## src/rtl/ir_pkg.sv

```systemverilog
// Shared definitions for the instruction-register path.
//   IR_DATA_W / IR_OPC_W : default instruction word and opcode field widths.
//   ir_opcode(word)      : opcode field, taken from the MSBs of a word.
//   ir_operand(word)     : operand field, the bits below the opcode.
// The helpers work on default-width words and are shared with the
// sequencer and the decoder.
package ir_pkg;

  localparam int IR_DATA_W = 16;
  localparam int IR_OPC_W  = 4;

  function automatic logic [IR_OPC_W-1:0] ir_opcode(input logic [IR_DATA_W-1:0] word);
    return word[IR_DATA_W-1 -: IR_OPC_W];
  endfunction

  function automatic logic [IR_DATA_W-IR_OPC_W-1:0] ir_operand(input logic [IR_DATA_W-1:0] word);
    return word[IR_DATA_W-IR_OPC_W-1:0];
  endfunction

endpackage

```

## src/rtl/ir_queue_if.sv

```systemverilog
// Bundle between the shared bus / control sequencer and the instruction queue.
//   master : the bus and sequencer side; drives bus, ir_write, ir_next, flush
//            and observes the head instruction and the status flags.
//   slave  : the queue itself.
// Handshake: a word is accepted at a rising edge where ir_write = 1 and the
// queue is not full (or a pop is accepted in the same cycle); the head is
// consumed at a rising edge where ir_next = 1 and ir_valid = 1. There is no
// back-pressure wire: a push that cannot be accepted is dropped and
// recorded in the sticky ovf flag. flush overrides both requests.
interface ir_queue_if
  import ir_pkg::*;
#(
  parameter int DATA_W = IR_DATA_W,
  parameter int OPC_W  = IR_OPC_W,
  parameter int DEPTH  = 4
) ();

  logic [DATA_W-1:0]          bus;
  logic                       ir_write;
  logic                       ir_next;
  logic                       flush;
  logic [DATA_W-1:0]          ir_out;
  logic [OPC_W-1:0]           opcode;
  logic [DATA_W-OPC_W-1:0]    operand;
  logic                       ir_valid;
  logic                       full;
  logic [$clog2(DEPTH+1)-1:0] count;
  logic                       ovf;

  modport master (
    output bus, ir_write, ir_next, flush,
    input  ir_out, opcode, operand, ir_valid, full, count, ovf
  );

  modport slave (
    input  bus, ir_write, ir_next, flush,
    output ir_out, opcode, operand, ir_valid, full, count, ovf
  );

endinterface

```

## src/rtl/ir_fifo_core.sv

```systemverilog
// Storage, pointers and occupancy for the prefetch queue.
//   clk, rst : clock and asynchronous active-low reset.
//   clear    : synchronous discard of every entry; beats push and pop.
//   push     : write request for wr_data.
//   pop      : consume request for the head entry.
//   rd_data  : raw storage at the read pointer (not qualified by empty).
//   count    : occupied entries; full / empty derived from it.
//   pop_ok   : a pop is being accepted this cycle.
// Occupancy is held in count rather than derived from pointers, so the
// pointers are plain $clog2(DEPTH)-bit counters that wrap on their own.
module ir_fifo_core #(
  parameter int DATA_W = 16,
  parameter int DEPTH  = 4
) (
  input  logic                       clk,
  input  logic                       rst,
  input  logic                       clear,
  input  logic                       push,
  input  logic                       pop,
  input  logic [DATA_W-1:0]          wr_data,
  output logic [DATA_W-1:0]          rd_data,
  output logic [$clog2(DEPTH+1)-1:0] count,
  output logic                       full,
  output logic                       empty,
  output logic                       pop_ok
);

  localparam int PTR_W = $clog2(DEPTH);
  localparam int CNT_W = $clog2(DEPTH+1);
  localparam logic [CNT_W-1:0] DEPTH_C = CNT_W'(DEPTH);

  logic [DATA_W-1:0] storage [DEPTH];
  logic [PTR_W-1:0]  wr_ptr;
  logic [PTR_W-1:0]  rd_ptr;
  logic              push_ok;

  assign empty   = (count == '0);
  assign full    = (count == DEPTH_C);
  assign pop_ok  = pop && !empty;
  // A full queue still takes a word when the head leaves in the same cycle.
  assign push_ok = push && (!full || pop_ok);
  assign rd_data = storage[rd_ptr];

  always_ff @(posedge clk or negedge rst) begin
    if (!rst) begin
      wr_ptr  <= '0;
      rd_ptr  <= '0;
      count   <= '0;
      storage <= '{default: '0};
    end else if (clear) begin
      wr_ptr <= '0;
      rd_ptr <= '0;
      count  <= '0;
    end else begin
      if (push_ok) begin
        storage[wr_ptr] <= wr_data;
        wr_ptr          <= wr_ptr + 1'b1;
      end
      if (pop_ok) begin
        rd_ptr <= rd_ptr + 1'b1;
      end
      case ({push_ok, pop_ok})
        2'b10:   count <= count + 1'b1;
        2'b01:   count <= count - 1'b1;
        default: count <= count;
      endcase
    end
  end

endmodule

```

## src/rtl/ir_queue.sv

```systemverilog
// Instruction register backed by a DEPTH-entry prefetch FIFO.
//   clk, rst : clock and asynchronous active-low reset.
//   q        : slave side of ir_queue_if -- bus word, push (ir_write),
//              pop (ir_next), flush; head word ir_out split into opcode and
//              operand, ir_valid, full, count and the sticky overflow ovf.
// The head is shown combinationally from registered storage, so a word
// pushed into an empty queue appears the cycle after its push edge.
module ir_queue
  import ir_pkg::*;
#(
  parameter int DATA_W = IR_DATA_W,
  parameter int OPC_W  = IR_OPC_W,
  parameter int DEPTH  = 4
) (
  input logic     clk,
  input logic     rst,
  ir_queue_if.slave q
);

  logic [DATA_W-1:0] head;
  logic              empty;
  logic              pop_ok;
  logic              ovf_r;

  ir_fifo_core #(
    .DATA_W (DATA_W),
    .DEPTH  (DEPTH)
  ) u_core (
    .clk     (clk),
    .rst     (rst),
    .clear   (q.flush),
    .push    (q.ir_write),
    .pop     (q.ir_next),
    .wr_data (q.bus),
    .rd_data (head),
    .count   (q.count),
    .full    (q.full),
    .empty   (empty),
    .pop_ok  (pop_ok)
  );

  // A push is dropped only when full with no pop freeing a slot; flush
  // clears the flag and also masks any drop in the same cycle.
  always_ff @(posedge clk or negedge rst) begin
    if (!rst) begin
      ovf_r <= 1'b0;
    end else if (q.flush) begin
      ovf_r <= 1'b0;
    end else if (q.ir_write && q.full && !pop_ok) begin
      ovf_r <= 1'b1;
    end
  end

  // Stale storage must never leak out, so the head reads 0 when empty.
  assign q.ir_valid = !empty;
  assign q.ir_out   = empty ? '0 : head;
  assign q.opcode   = q.ir_out[DATA_W-1 -: OPC_W];
  assign q.operand  = q.ir_out[DATA_W-OPC_W-1:0];
  assign q.ovf      = ovf_r;

endmodule

```

## src/flat_wrapper.sv

```systemverilog
// flat-port wrapper written by rule: the top's interface ports become plain ports
module ir_queue_flat import ir_pkg::*;
#(
  parameter int DATA_W = IR_DATA_W,
  parameter int OPC_W  = IR_OPC_W,
  parameter int DEPTH  = 4
)
  (clk, rst, q_bus, q_ir_write, q_ir_next, q_flush, q_ir_out, q_opcode, q_operand, q_ir_valid, q_full, q_count, q_ovf);
  ir_queue_if #(.DATA_W(DATA_W), .OPC_W(OPC_W), .DEPTH(DEPTH)) q_i ();
  input logic clk;
  input logic rst;
  input wire logic [$bits(q_i.bus)-1:0] q_bus;
  input wire logic [$bits(q_i.ir_write)-1:0] q_ir_write;
  input wire logic [$bits(q_i.ir_next)-1:0] q_ir_next;
  input wire logic [$bits(q_i.flush)-1:0] q_flush;
  output wire logic [$bits(q_i.ir_out)-1:0] q_ir_out;
  output wire logic [$bits(q_i.opcode)-1:0] q_opcode;
  output wire logic [$bits(q_i.operand)-1:0] q_operand;
  output wire logic [$bits(q_i.ir_valid)-1:0] q_ir_valid;
  output wire logic [$bits(q_i.full)-1:0] q_full;
  output wire logic [$bits(q_i.count)-1:0] q_count;
  output wire logic [$bits(q_i.ovf)-1:0] q_ovf;
  assign q_i.bus = q_bus;
  assign q_i.ir_write = q_ir_write;
  assign q_i.ir_next = q_ir_next;
  assign q_i.flush = q_flush;
  assign q_ir_out = q_i.ir_out;
  assign q_opcode = q_i.opcode;
  assign q_operand = q_i.operand;
  assign q_ir_valid = q_i.ir_valid;
  assign q_full = q_i.full;
  assign q_count = q_i.count;
  assign q_ovf = q_i.ovf;
  ir_queue #(.DATA_W(DATA_W), .OPC_W(OPC_W), .DEPTH(DEPTH)) u_core (.clk(clk), .rst(rst), .q(q_i));
endmodule
```

## config.mk

```make
export PLATFORM = asap7
export DESIGN_NAME = ir_queue_flat
export DESIGN_NICKNAME = d
export VERILOG_FILES = /design/src/rtl/ir_pkg.sv /design/src/rtl/ir_queue_if.sv /design/src/rtl/ir_fifo_core.sv /design/src/rtl/ir_queue.sv /design/src/flat_wrapper.sv
export SDC_FILE = /design/constraint.sdc
export NUM_CORES = 1
export LEC_CHECK = 0
export BUFFER_PORTS_ARGS = -buffer_cell BUFx2_ASAP7_75t_R
export CORE_MARGIN = 2
export CORE_UTILIZATION = 45
export CORNER = WC
export CTS_CLUSTER_DIAMETER = 5
export DETAILED_ROUTE_END_ITERATION = 6
export PLACE_DENSITY = 0.66
export SKIP_CTS_REPAIR_TIMING = 1
export SLEW_MARGIN = 5
export SYNTH_ARGS = -nofsm -noshare
export SYNTH_HDL_FRONTEND = slang
export SYNTH_HIERARCHICAL = 1
export SYNTH_MINIMUM_KEEP_SIZE = 0
export SYNTH_SLANG_ARGS = --single-unit
```

## constraint.sdc

```tcl
# times in ps, capacitances in fF
create_clock -name clk -period 1104 [get_ports clk]
set_input_delay 55.2 -clock clk [delete_from_list [all_inputs] [get_ports clk]]
set_output_delay 55.2 -clock clk [all_outputs]
set_load 5 [all_outputs]
```

==> flow_metrics.env, run 1 <==
export IMPL_status="finished clean"
export IMPL_clkTransAtPathRegs_ps=37
export IMPL_vias=4364
export IMPL_crit_start="u_core/u_core/rd_ptr[0]"
export IMPL_endpoint_kind="primary output"
export IMPL_grt_pass1_vias=3933
export IMPL_grt_usage_pct=6.74
export IMPL_min_period_over_period_pct=61.5
export IMPL_yosysTopAreaCell="DFFASRHQNx1"
export IMPL_r2r_start="u_core/u_core/count[1]"
export IMPL_p_leak_nw=709
export IMPL_slew_viol_final=0
export IMPL_setup_viol=0
export IMPL_wl_um=1360
export IMPL_worstSetupEndpoint="q_ir_out[0]"
export IMPL_n_antenna_cell=0
export IMPL_clockRootBuffer="BUFx4"
export IMPL_regToRegSetupSlack_ps=555
export IMPL_worst_setup_path_start_kind="flop"
export IMPL_num_io_pins=59
export IMPL_routabilityCongestion=0.554
export IMPL_final_nets=587
export IMPL_hp_class="input port to flop"
export IMPL_worst_pin_slew_ps=250
export IMPL_drc_errors=0
export IMPL_worstSetupPathType="flop to primary output"
export IMPL_power_density_mw_per_mm2=2520
export IMPL_max_cap_violations=0
export IMPL_drtAntennaViolNets=0
export IMPL_hold_viol_final=0
export IMPL_cts_tree="done"
export IMPL_die_area_sq_um=244
export IMPL_io_buffers=58
export IMPL_ys_seq_area_share_pct=45.0
export IMPL_max_freq_mhz=1470
export IMPL_postSynthCellCount=467
export IMPL_grt_setup_unrepaired="false"
export IMPL_worst_ep_arrival_time_ps=624
export IMPL_drt_initial_drc_count=110
export IMPL_skew_ps=6.77
export IMPL_grt_start_max_net_pins=55
export IMPL_fin_util_pct=52.2
export IMPL_num_rows=42
export IMPL_die_w_um=15.6
export IMPL_clkSinkCount=72
export IMPL_synth_most_common_cell="DFFASRHQNx1"
export IMPL_synth_area_leaders="DFFASRHQNx1, AND3x1, AO21x1, INVx1, AO21x2"
export IMPL_h_tree_depth=3
export IMPL_ys_async_sr_fraction_pct=100
export IMPL_start_util_pct=46.3
export IMPL_dp_hpwl_um=911
export IMPL_synth_top_area_share_pct=45.0
export IMPL_clockBufferDepth=2
export IMPL_syn_area_per_cell_sq_um=0.130
export IMPL_dieHeight_um=15.6
export IMPL_r2r_cells=5
export IMPL_synth_area_sq_um=60.7
export IMPL_grt_pass1_wl_um=2110
export IMPL_slew_headroom_pct=21.8
export IMPL_ys_types=27
export IMPL_clock_latency_ps=93
export IMPL_drive_above_1_share_pct=31.5
export IMPL_path_max_fanout=26
export IMPL_synth_flop_cell="DFFASRHQNx1"
export IMPL_yosysWarnings=34
export IMPL_area_delta_synth_final_pct=12.8
export IMPL_fillers=729
export IMPL_tns_ps=0
export IMPL_post_drt_wl_per_cell_um=2.07
export IMPL_r2r_end="u_core/u_core/storage[45]"
export IMPL_synth_seq_cells=72
export IMPL_yosys_top_cells_count="DFFASRHQNx1, INVx1, AND3x1, AO21x1, BUFx2"
export IMPL_grt_overflow_total=0
export IMPL_crit_required_ps=1049
export IMPL_dr_pass1_iters=4
export IMPL_via_per_inst=6.66
export IMPL_core_sq_um=131
export IMPL_fin_crit_ps=679
export IMPL_vdd_drop_max_uv=915
export IMPL_cts_buffers=9
==> per-layer routing <==
metal,track usage [%],routed length [um],up-vias,part of all wire [%]
M2,14.8,490,2391,36
M3,13.6,673,280,50
M7,0,0,-,0
M5,2.02,48,0,3.5
M4,2.47,145,54,11
M1,-,-,1639,-
M6,0,0,0,0
==> layout by cell type, fill, tap and decap left out, types with 19 or more instances in the layout <==
| master | Yosys | layout |
|---|---|---|
| DFFASRHQNx1 | 72 | 72 |
| TIEHIx1 | 2 | 72 |
| INVx1 | 71 | 71 |
| BUFx2 | 32 | 64 |
| AND3x1 | 55 | 55 |
| AO21x1 | 53 | 53 |
| AO21x2 | 30 | 30 |
| OR3x1 | 20 | 20 |
| NAND2x1 | 19 | 19 |
==> cells by family after synthesis <==
family	count (synthesis)	synth area share, %
xor+xnor	2	0.529
compound gates	123	20.0
flops	72	45.0
simple gates	144	21.4
other cells	2	0.144
buf+inv	124	12.9
==> where the power goes <==
part	switching (mW)	internal (mW)
combinational	0.0258	0.0256
sequential	0.00840	0.0693
clock	0.0215	0.0209
==> per-stage QoR <==
stage               instance area (sq um)  hold slack (ps)  cells  setup WS, ps  power [mW]
floorplan                            63.7             27.0    537           663       0.122
global route                         68.4             1.15    655           399       0.178
finish                               68.4             2.14    655           425       0.172
CTS                                  68.3            -20.9    653           422       0.173
detailed placement                   66.5             84.4    637           528       0.131
global placement                     66.5             83.6    637           534       0.130
==> state kept, by name, summed over array words and instances, names as in the netlist <==
register / flops
u_core/u_core/storage: 64
u_core/u_core/count: 3
u_core/u_core/rd_ptr: 2
u_core/u_core/wr_ptr: 2
u_core/q.ovf: 1
==> worst min-delay path by stage <==
| stage | start | to | cells past startpoint |
|---|---|---|---|
| 2_1_floorplan | rst | u_core/q.ovf | 0 |
| 3_3_place_gp | q_flush | u_core/u_core/count[1] | 2 |
| 3_5_place_dp | q_flush | u_core/u_core/count[1] | 2 |
| 4_1_cts | q_flush | u_core/u_core/count[1] | 2 |
| 5_1_grt | q_flush | u_core/u_core/count[1] | 3 |
| 6_report | q_flush | u_core/u_core/count[1] | 3 |
==> area by class of cell <==
cell class                 instances  area (sq um)  area share, %
multi-input combinational        269          25.4           37.2
tie                               72          3.15           4.60
sequential                        72          27.3           39.9
tap                               84          2.45           3.58
clock buffer                      12          1.50           2.19
inverter                          76          3.47           5.07
timing repair buffer              66          4.84           7.07
clock inverter                     4         0.292          0.426
==> critical path: stages (launching register included) <==
cell and delay (ps):
DFFASRHQNx1 195, BUFx2 136, NAND2x1 27, OA211x2 61, AO21x1 35, AND2x2 32, BUFx2 42
(Power assumes the default switching activity.)
==> run 2: changes to the inputs <==
- ABC_AREA: not set -> 1
- PLACE_DENSITY: 0.66 -> 0.69
- clock period: 1104 -> 608 ps (I/O delays scaled with it)
==> run 2 against run 1 <==
Net effect:
- design area is 2.9% higher
- cell count is 2.3% lower
- core utilization is 3.9 points higher
- combinational power grew to 5.6 times the previous value
- via count is 8.1% lower
- critical endpoint is now q_opcode[2]
- largest power group is now combinational logic
==> flow_metrics.env, run 2 <==
export IMPL_status="finished clean"
export IMPL_via_per_inst=6.27
export IMPL_yosys_top_cells_count="DFFASRHQNx1, AO21x1, NAND2x1, AOI21x1, NOR2x1"
export IMPL_vdd_drop_max_uv=2620
export IMPL_final_nets=574
export IMPL_tns_ps=0
export IMPL_clock_latency_ps=91
export IMPL_area_delta_synth_final_pct=20.2
export IMPL_regToRegSetupSlack_ps=110
export IMPL_postSynthCellCount=398
export IMPL_ys_types=27
export IMPL_p_leak_nw=671
export IMPL_worst_setup_path_start_kind="flop"
export IMPL_path_max_fanout=34
export IMPL_slew_viol_final=0
export IMPL_yosysTopAreaCell="DFFASRHQNx1"
export IMPL_synth_flop_cell="DFFASRHQNx1"
export IMPL_h_tree_depth=3
export IMPL_fin_crit_ps=522
export IMPL_crit_required_ps=578
export IMPL_grt_setup_unrepaired="false"
export IMPL_routabilityCongestion=0.523
export IMPL_hold_viol_final=0
export IMPL_endpoint_kind="primary output"
export IMPL_worst_ep_arrival_time_ps=491
export IMPL_grt_usage_pct=5.83
export IMPL_dp_hpwl_um=746
export IMPL_r2r_end="u_core/u_core/storage[35]"
export IMPL_min_period_over_period_pct=85.8
export IMPL_r2r_start="u_core/u_core/count[0]"
export IMPL_grt_overflow_total=0
export IMPL_yosysWarnings=34
export IMPL_synth_area_sq_um=58.6
export IMPL_num_rows=41
export IMPL_drive_above_1_share_pct=34.1
export IMPL_skew_ps=5.64
export IMPL_mostFrequentLayoutCell="BUFx2"
export IMPL_core_sq_um=126
export IMPL_drt_initial_drc_count=67
export IMPL_io_buffers=58
export IMPL_clockBufferDepth=2
export IMPL_mostFrequentLayoutCells="BUFx2, DFFASRHQNx1, TIEHIx1, AO21x1, NAND2x1"
export IMPL_largest_register="u_core/u_core/storage"
export IMPL_worstSetupPathType="flop to primary output"
export IMPL_syn_area_per_cell_sq_um=0.147
export IMPL_total_power_mw=0.558
export IMPL_path_cells="BUFx2 -> AO21x1 -> AO21x1 -> NAND2x1 -> AND2x4 -> BUFx2"
export IMPL_fin_util_pct=56.1
export IMPL_vias=4012
export IMPL_drtAntennaViolNets=0
export IMPL_setup_viol=0
export IMPL_ys_seq_area_share_pct=46.6
export IMPL_num_io_pins=59
export IMPL_cts_buffers=9
export IMPL_clkTransAtPathRegs_ps=36
export IMPL_final_area_sq_um=70.4
export IMPL_reg_top3="u_core/u_core/storage: 64 flops, u_core/u_core/count: 3 flops"
export IMPL_power_density_mw_per_mm2=7920
export IMPL_max_cap_violations=0
export IMPL_clockRootBuffer="BUFx4"
export IMPL_drc_errors=0
export IMPL_clkSinkCount=72
export IMPL_worst_pin_slew_ps=202
export IMPL_slew_headroom_pct=36.9
export IMPL_max_freq_mhz=1920
export IMPL_die_w_um=15.4
export IMPL_grt_pass1_wl_um=1810
export IMPL_slowest_delay_ps=103
export IMPL_die_area_sq_um=237
export IMPL_largest_register_ffs=64
export IMPL_placed_cell_area_sq_um=64.6
export IMPL_dieHeight_um=15.4
export IMPL_post_drt_wl_per_cell_um=1.83
export IMPL_start_util_pct=46.7
export IMPL_grt_pass1_vias=3574
export IMPL_grt_start_max_net_pins=39
export IMPL_wl_um=1170
export IMPL_n_antenna_cell=0
export IMPL_dr_pass1_iters=2
export IMPL_cp_slowest_cell="DFFASRHQNx1"
export IMPL_synth_most_common_cell="DFFASRHQNx1"
export IMPL_r2r_cells=7
export IMPL_ys_async_sr_fraction_pct=100
export IMPL_hp_class="input port to asynchronous set/reset pin"
export IMPL_synth_seq_cells=72
export IMPL_cts_tree="done"
export IMPL_synth_area_leaders="DFFASRHQNx1, AO21x1, NAND2x1, AOI21x1, OA21x2"
export IMPL_synth_top_area_share_pct=46.6
[run 2: cell types whose count changed in the layout (fill, tap and decap cells not counted), moves of 10 or more]
cell and change:
INVx1 -60, AND3x1 -51, BUFx2 +46, NAND2x1 +38, AOI21x1 +36, AO21x2 -30, NOR2x1 +19, OA211x2 -17
OR3x1 -17, OA21x2 +16, AO21x1 +13, AND2x2 -10
[run 2: worst max path at each step]
stage                                  startpoint                         to  slack, ps  depth (start not counted)
after floorplan            u_core/u_core/count[0]  u_core/u_core/storage[37]        151                          8
after global placement     u_core/u_core/count[0]  u_core/u_core/storage[37]        123                          7
after detailed placement   u_core/u_core/count[0]  u_core/u_core/storage[35]        112                          7
after CTS                 u_core/u_core/rd_ptr[0]               q_ir_out[15]         84                          6
after global routing      u_core/u_core/rd_ptr[0]                q_opcode[1]         65                          6
final                     u_core/u_core/rd_ptr[0]                q_opcode[2]         86                          6
[run 2: logic make-up after synthesis]
| logic type | share of synthesized area, % |
|---|---|
| simple gates | 20.1 |
| flops | 46.6 |
| other cells | 0.149 |
| xor+xnor | 0.274 |
| buf+inv | 8.49 |
| compound gates | 24.3 |
[run 2: per-stage QoR]
step / instances / worst slack [ps] / hold WS, ps
6_report: 640 / 86.3 / 5.59
5_1_grt: 640 / 65.2 / 3.81
4_1_cts: 591 / 83.8 / -41.9
3_5_place_dp: 575 / 112 / 62.2
3_3_place_gp: 575 / 123 / 61.5
2_1_floorplan: 468 / 151 / 2.15
[run 2: cell type report]
type                    instances  area (sq um)
multi-input cells             269          26.2
repair buffers                115          8.56
flip-flops and latches         72          27.3
inverters                      14         0.685
well taps                      82          2.39
fillers                       664          55.1
clock buffers                  16          2.13
tie cells                      72          3.15
[run 2: metal layers]
| layer | track usage, % | routed length (um) |
|---|---|---|
| M6 | 0 | 0 |
| M2 | 13.5 | 486 |
| M7 | 0 | 0 |
| M3 | 10.9 | 553 |
| M5 | 2.10 | 38 |
| M4 | 2.16 | 90 |
[run 2: worst max-delay path: cells and delay by family, from the launching register on]
kind,cells,cell delay [ps]
buffers and inverters,2,143
and+or+nand+nor,2,58
AOI/OAI and AO/OA,2,91
DFF,1,103
[run 2: where the power goes]
part | internal (mW) | switching (mW)
combinational | 0.124 | 0.166
sequential | 0.153 | 0.0258
clock | 0.0510 | 0.0373
==> run 3: changes to the inputs <==
- REMOVE_ABC_BUFFERS: not set -> 1
==> run 3 against run 2 <==
Net effect:
- clock power down 23%
- clock skew down 0.099 ps
- routed wire length decreased by 3.0%
- critical path depth is 1 higher
- non-clock buffer count grew 3
- register-to-register slack got worse by 27 ps
- sequential cell count unchanged
- total power down 3.6%
- clock-buffer cell count is 1 lower
- setup slack lost 3.5 ps
- maximum frequency shrank 0.66%
- critical path type is now flop to flop
- largest cell class unchanged
==> flow_metrics.env, run 3 (synthesis results as in run 2) <==
export IMPL_cts_buffers=9
export IMPL_core_sq_um=126
export IMPL_worst_ep_arrival_time_ps=585
export IMPL_dp_cells=576
export IMPL_worst_slack_ps=82.8
export IMPL_worstSetupPathType="flop to flop"
export IMPL_grt_setup_unrepaired="false"
export IMPL_grt_usage_pct=5.70
export IMPL_fin_crit_ps=525
export IMPL_clkTransAtPathRegs_ps=33
export IMPL_hp_class="input port to asynchronous set/reset pin"
export IMPL_swShare_pct=42.2
export IMPL_die_area_sq_um=237
export IMPL_cts_tree="done"
export IMPL_clockRootBuffer="BUFx4"
export IMPL_internal_power_mw=0.310
export IMPL_dieHeight_um=15.4
export IMPL_h_tree_depth=3
export IMPL_pre_cts_slack_ps=86.4
export IMPL_p_clk_share_pct=12.6
export IMPL_tns_ps=0
export IMPL_largest_register="u_core/u_core/storage"
export IMPL_slew_viol_final=0
export IMPL_drt_initial_drc_count=92
export IMPL_placed_cell_area_sq_um=64.7
export IMPL_p_leak_nw=659
export IMPL_dp_hpwl_um=741
export IMPL_crit_required_ps=668
export IMPL_reg_top3="u_core/u_core/storage: 64 flops, u_core/u_core/count: 3 flops"
export IMPL_final_nets=577
export IMPL_dr_pass1_iters=3
export IMPL_use_m2_pct=13.5
export IMPL_wl_um=1130
export IMPL_n_antenna_cell=0
export IMPL_mostFrequentLayoutCells="BUFx2, DFFASRHQNx1, TIEHIx1, AO21x1, NAND2x1"
export IMPL_worst_pin_slew_ps=249
export IMPL_num_rows=41
export IMPL_post_drt_wl_per_cell_um=1.77
export IMPL_num_io_pins=59
export IMPL_io_buffers=58
export IMPL_die_w_um=15.4
export IMPL_slew_headroom_pct=22.2
export IMPL_endpoint_kind="flop"
export IMPL_via_per_inst=6.35
export IMPL_sequentialPowerShare_pct=33.3
export IMPL_fin_cells=642
export IMPL_setup_viol=0
export IMPL_r2r_start="u_core/u_core/count[0]"
export IMPL_max_cap_violations=0
export IMPL_area_delta_synth_final_pct=19.4
export IMPL_drc_errors=0
export IMPL_comb_power_share_pct=54.1
export IMPL_vdd_drop_max_uv=2090
export IMPL_clkSinkCount=72
export IMPL_min_period_over_period_pct=86.4
export IMPL_final_area_sq_um=69.9
export IMPL_power_density_mw_per_mm2=7690
export IMPL_mostFrequentLayoutCell="BUFx2"
export IMPL_drtAntennaViolNets=0
export IMPL_clock_latency_ps=90
export IMPL_grt_overflow_total=0
export IMPL_status="finished clean"
export IMPL_grt_busiest_layer="M2"
export IMPL_drive_above_1_share_pct=34.3
export IMPL_max_freq_mhz=1900
export IMPL_power_switching_mw=0.227
export IMPL_path_max_fanout=24
export IMPL_fillers=702
export IMPL_fin_util_pct=55.7
export IMPL_start_util_pct=46.7
export IMPL_crit_start="u_core/u_core/count[0]"
export IMPL_largest_register_ffs=64
export IMPL_vias=4074
export IMPL_clockBufferDepth=2
export IMPL_grt_start_max_net_pins=54
export IMPL_skew_ps=5.54
export IMPL_worst_setup_path_start_kind="flop"
export IMPL_grtUsagem4_pct=2.70
export IMPL_grt_use_m3_pct=10.6
export IMPL_routabilityCongestion=0.517
export IMPL_grt_pass1_wl_um=1780
export IMPL_grt_pass1_vias=3518
export IMPL_hold_viol_final=0
==> run 3: cell types whose count changed in the layout (fill, tap and decap cells not counted), sizes merged <==
cell,previous run,this run
BUF,131,133
==> run 3: worst paths after layout <==
path | slack [ps] | endpoint | cells past startpoint
worst min register to register | 82 | u_core/u_core/storage[1] | 1
max in group asynchronous | 422 | u_core/u_core/storage[40] | 3
worst min-delay path | 3 | u_core/u_core/storage[17] | 2
min in group clk | 12 | u_core/q.ovf | 4
worst max register to register | 83 | u_core/u_core/storage[35] | 7
worst max-delay path | 83 | u_core/u_core/storage[35] | 7
==> run 3: final cells by class <==
cell class              instances  area (sq um)  share of cell area, %
flip-flops and latches         72          27.3                   39.0
well taps                      82          2.39                   3.42
inverters                      14         0.685                  0.980
multi-input cells             269          26.2                   37.5
clock buffers                  15          1.49                   2.13
tie cells                      72          3.15                   4.50
repair buffers                118          8.72                   12.5
==> run 3: power by group through the flow <==
stage	sequential (mW)	combinational (mW)	clock, mW
detailed placement	0.182	0.290	0
global route	0.181	0.305	0.0721
CTS	0.179	0.290	0.0685
finish	0.179	0.291	0.0679
global placement	0.181	0.288	0
floorplan	0.183	0.217	0
==> run 3: per-stage QoR <==
stage	power [mW]	hold WS, ps
after detailed placement	0.472	63.8
after global routing	0.559	5.83
after global placement	0.469	62.9
final	0.538	3.33
after CTS	0.538	-38.4
after floorplan	0.400	2.15
==> run 3: metal layers <==
metal	vias to the layer above	wire, um
M1	1537	-
M6	0	0
M2	2289	472
M7	-	0
M5	0	28
M4	35	104
M3	213	528
==> run 3: critical path, cell delays in order, from the launching register on <==
cell and delay, ps:
DFFASRHQNx1 130, NAND2x2 50, NOR2x2 30, AOI21x1 57, INVx2 24, OR3x1 97, BUFx6f 70, AOI21x1 25
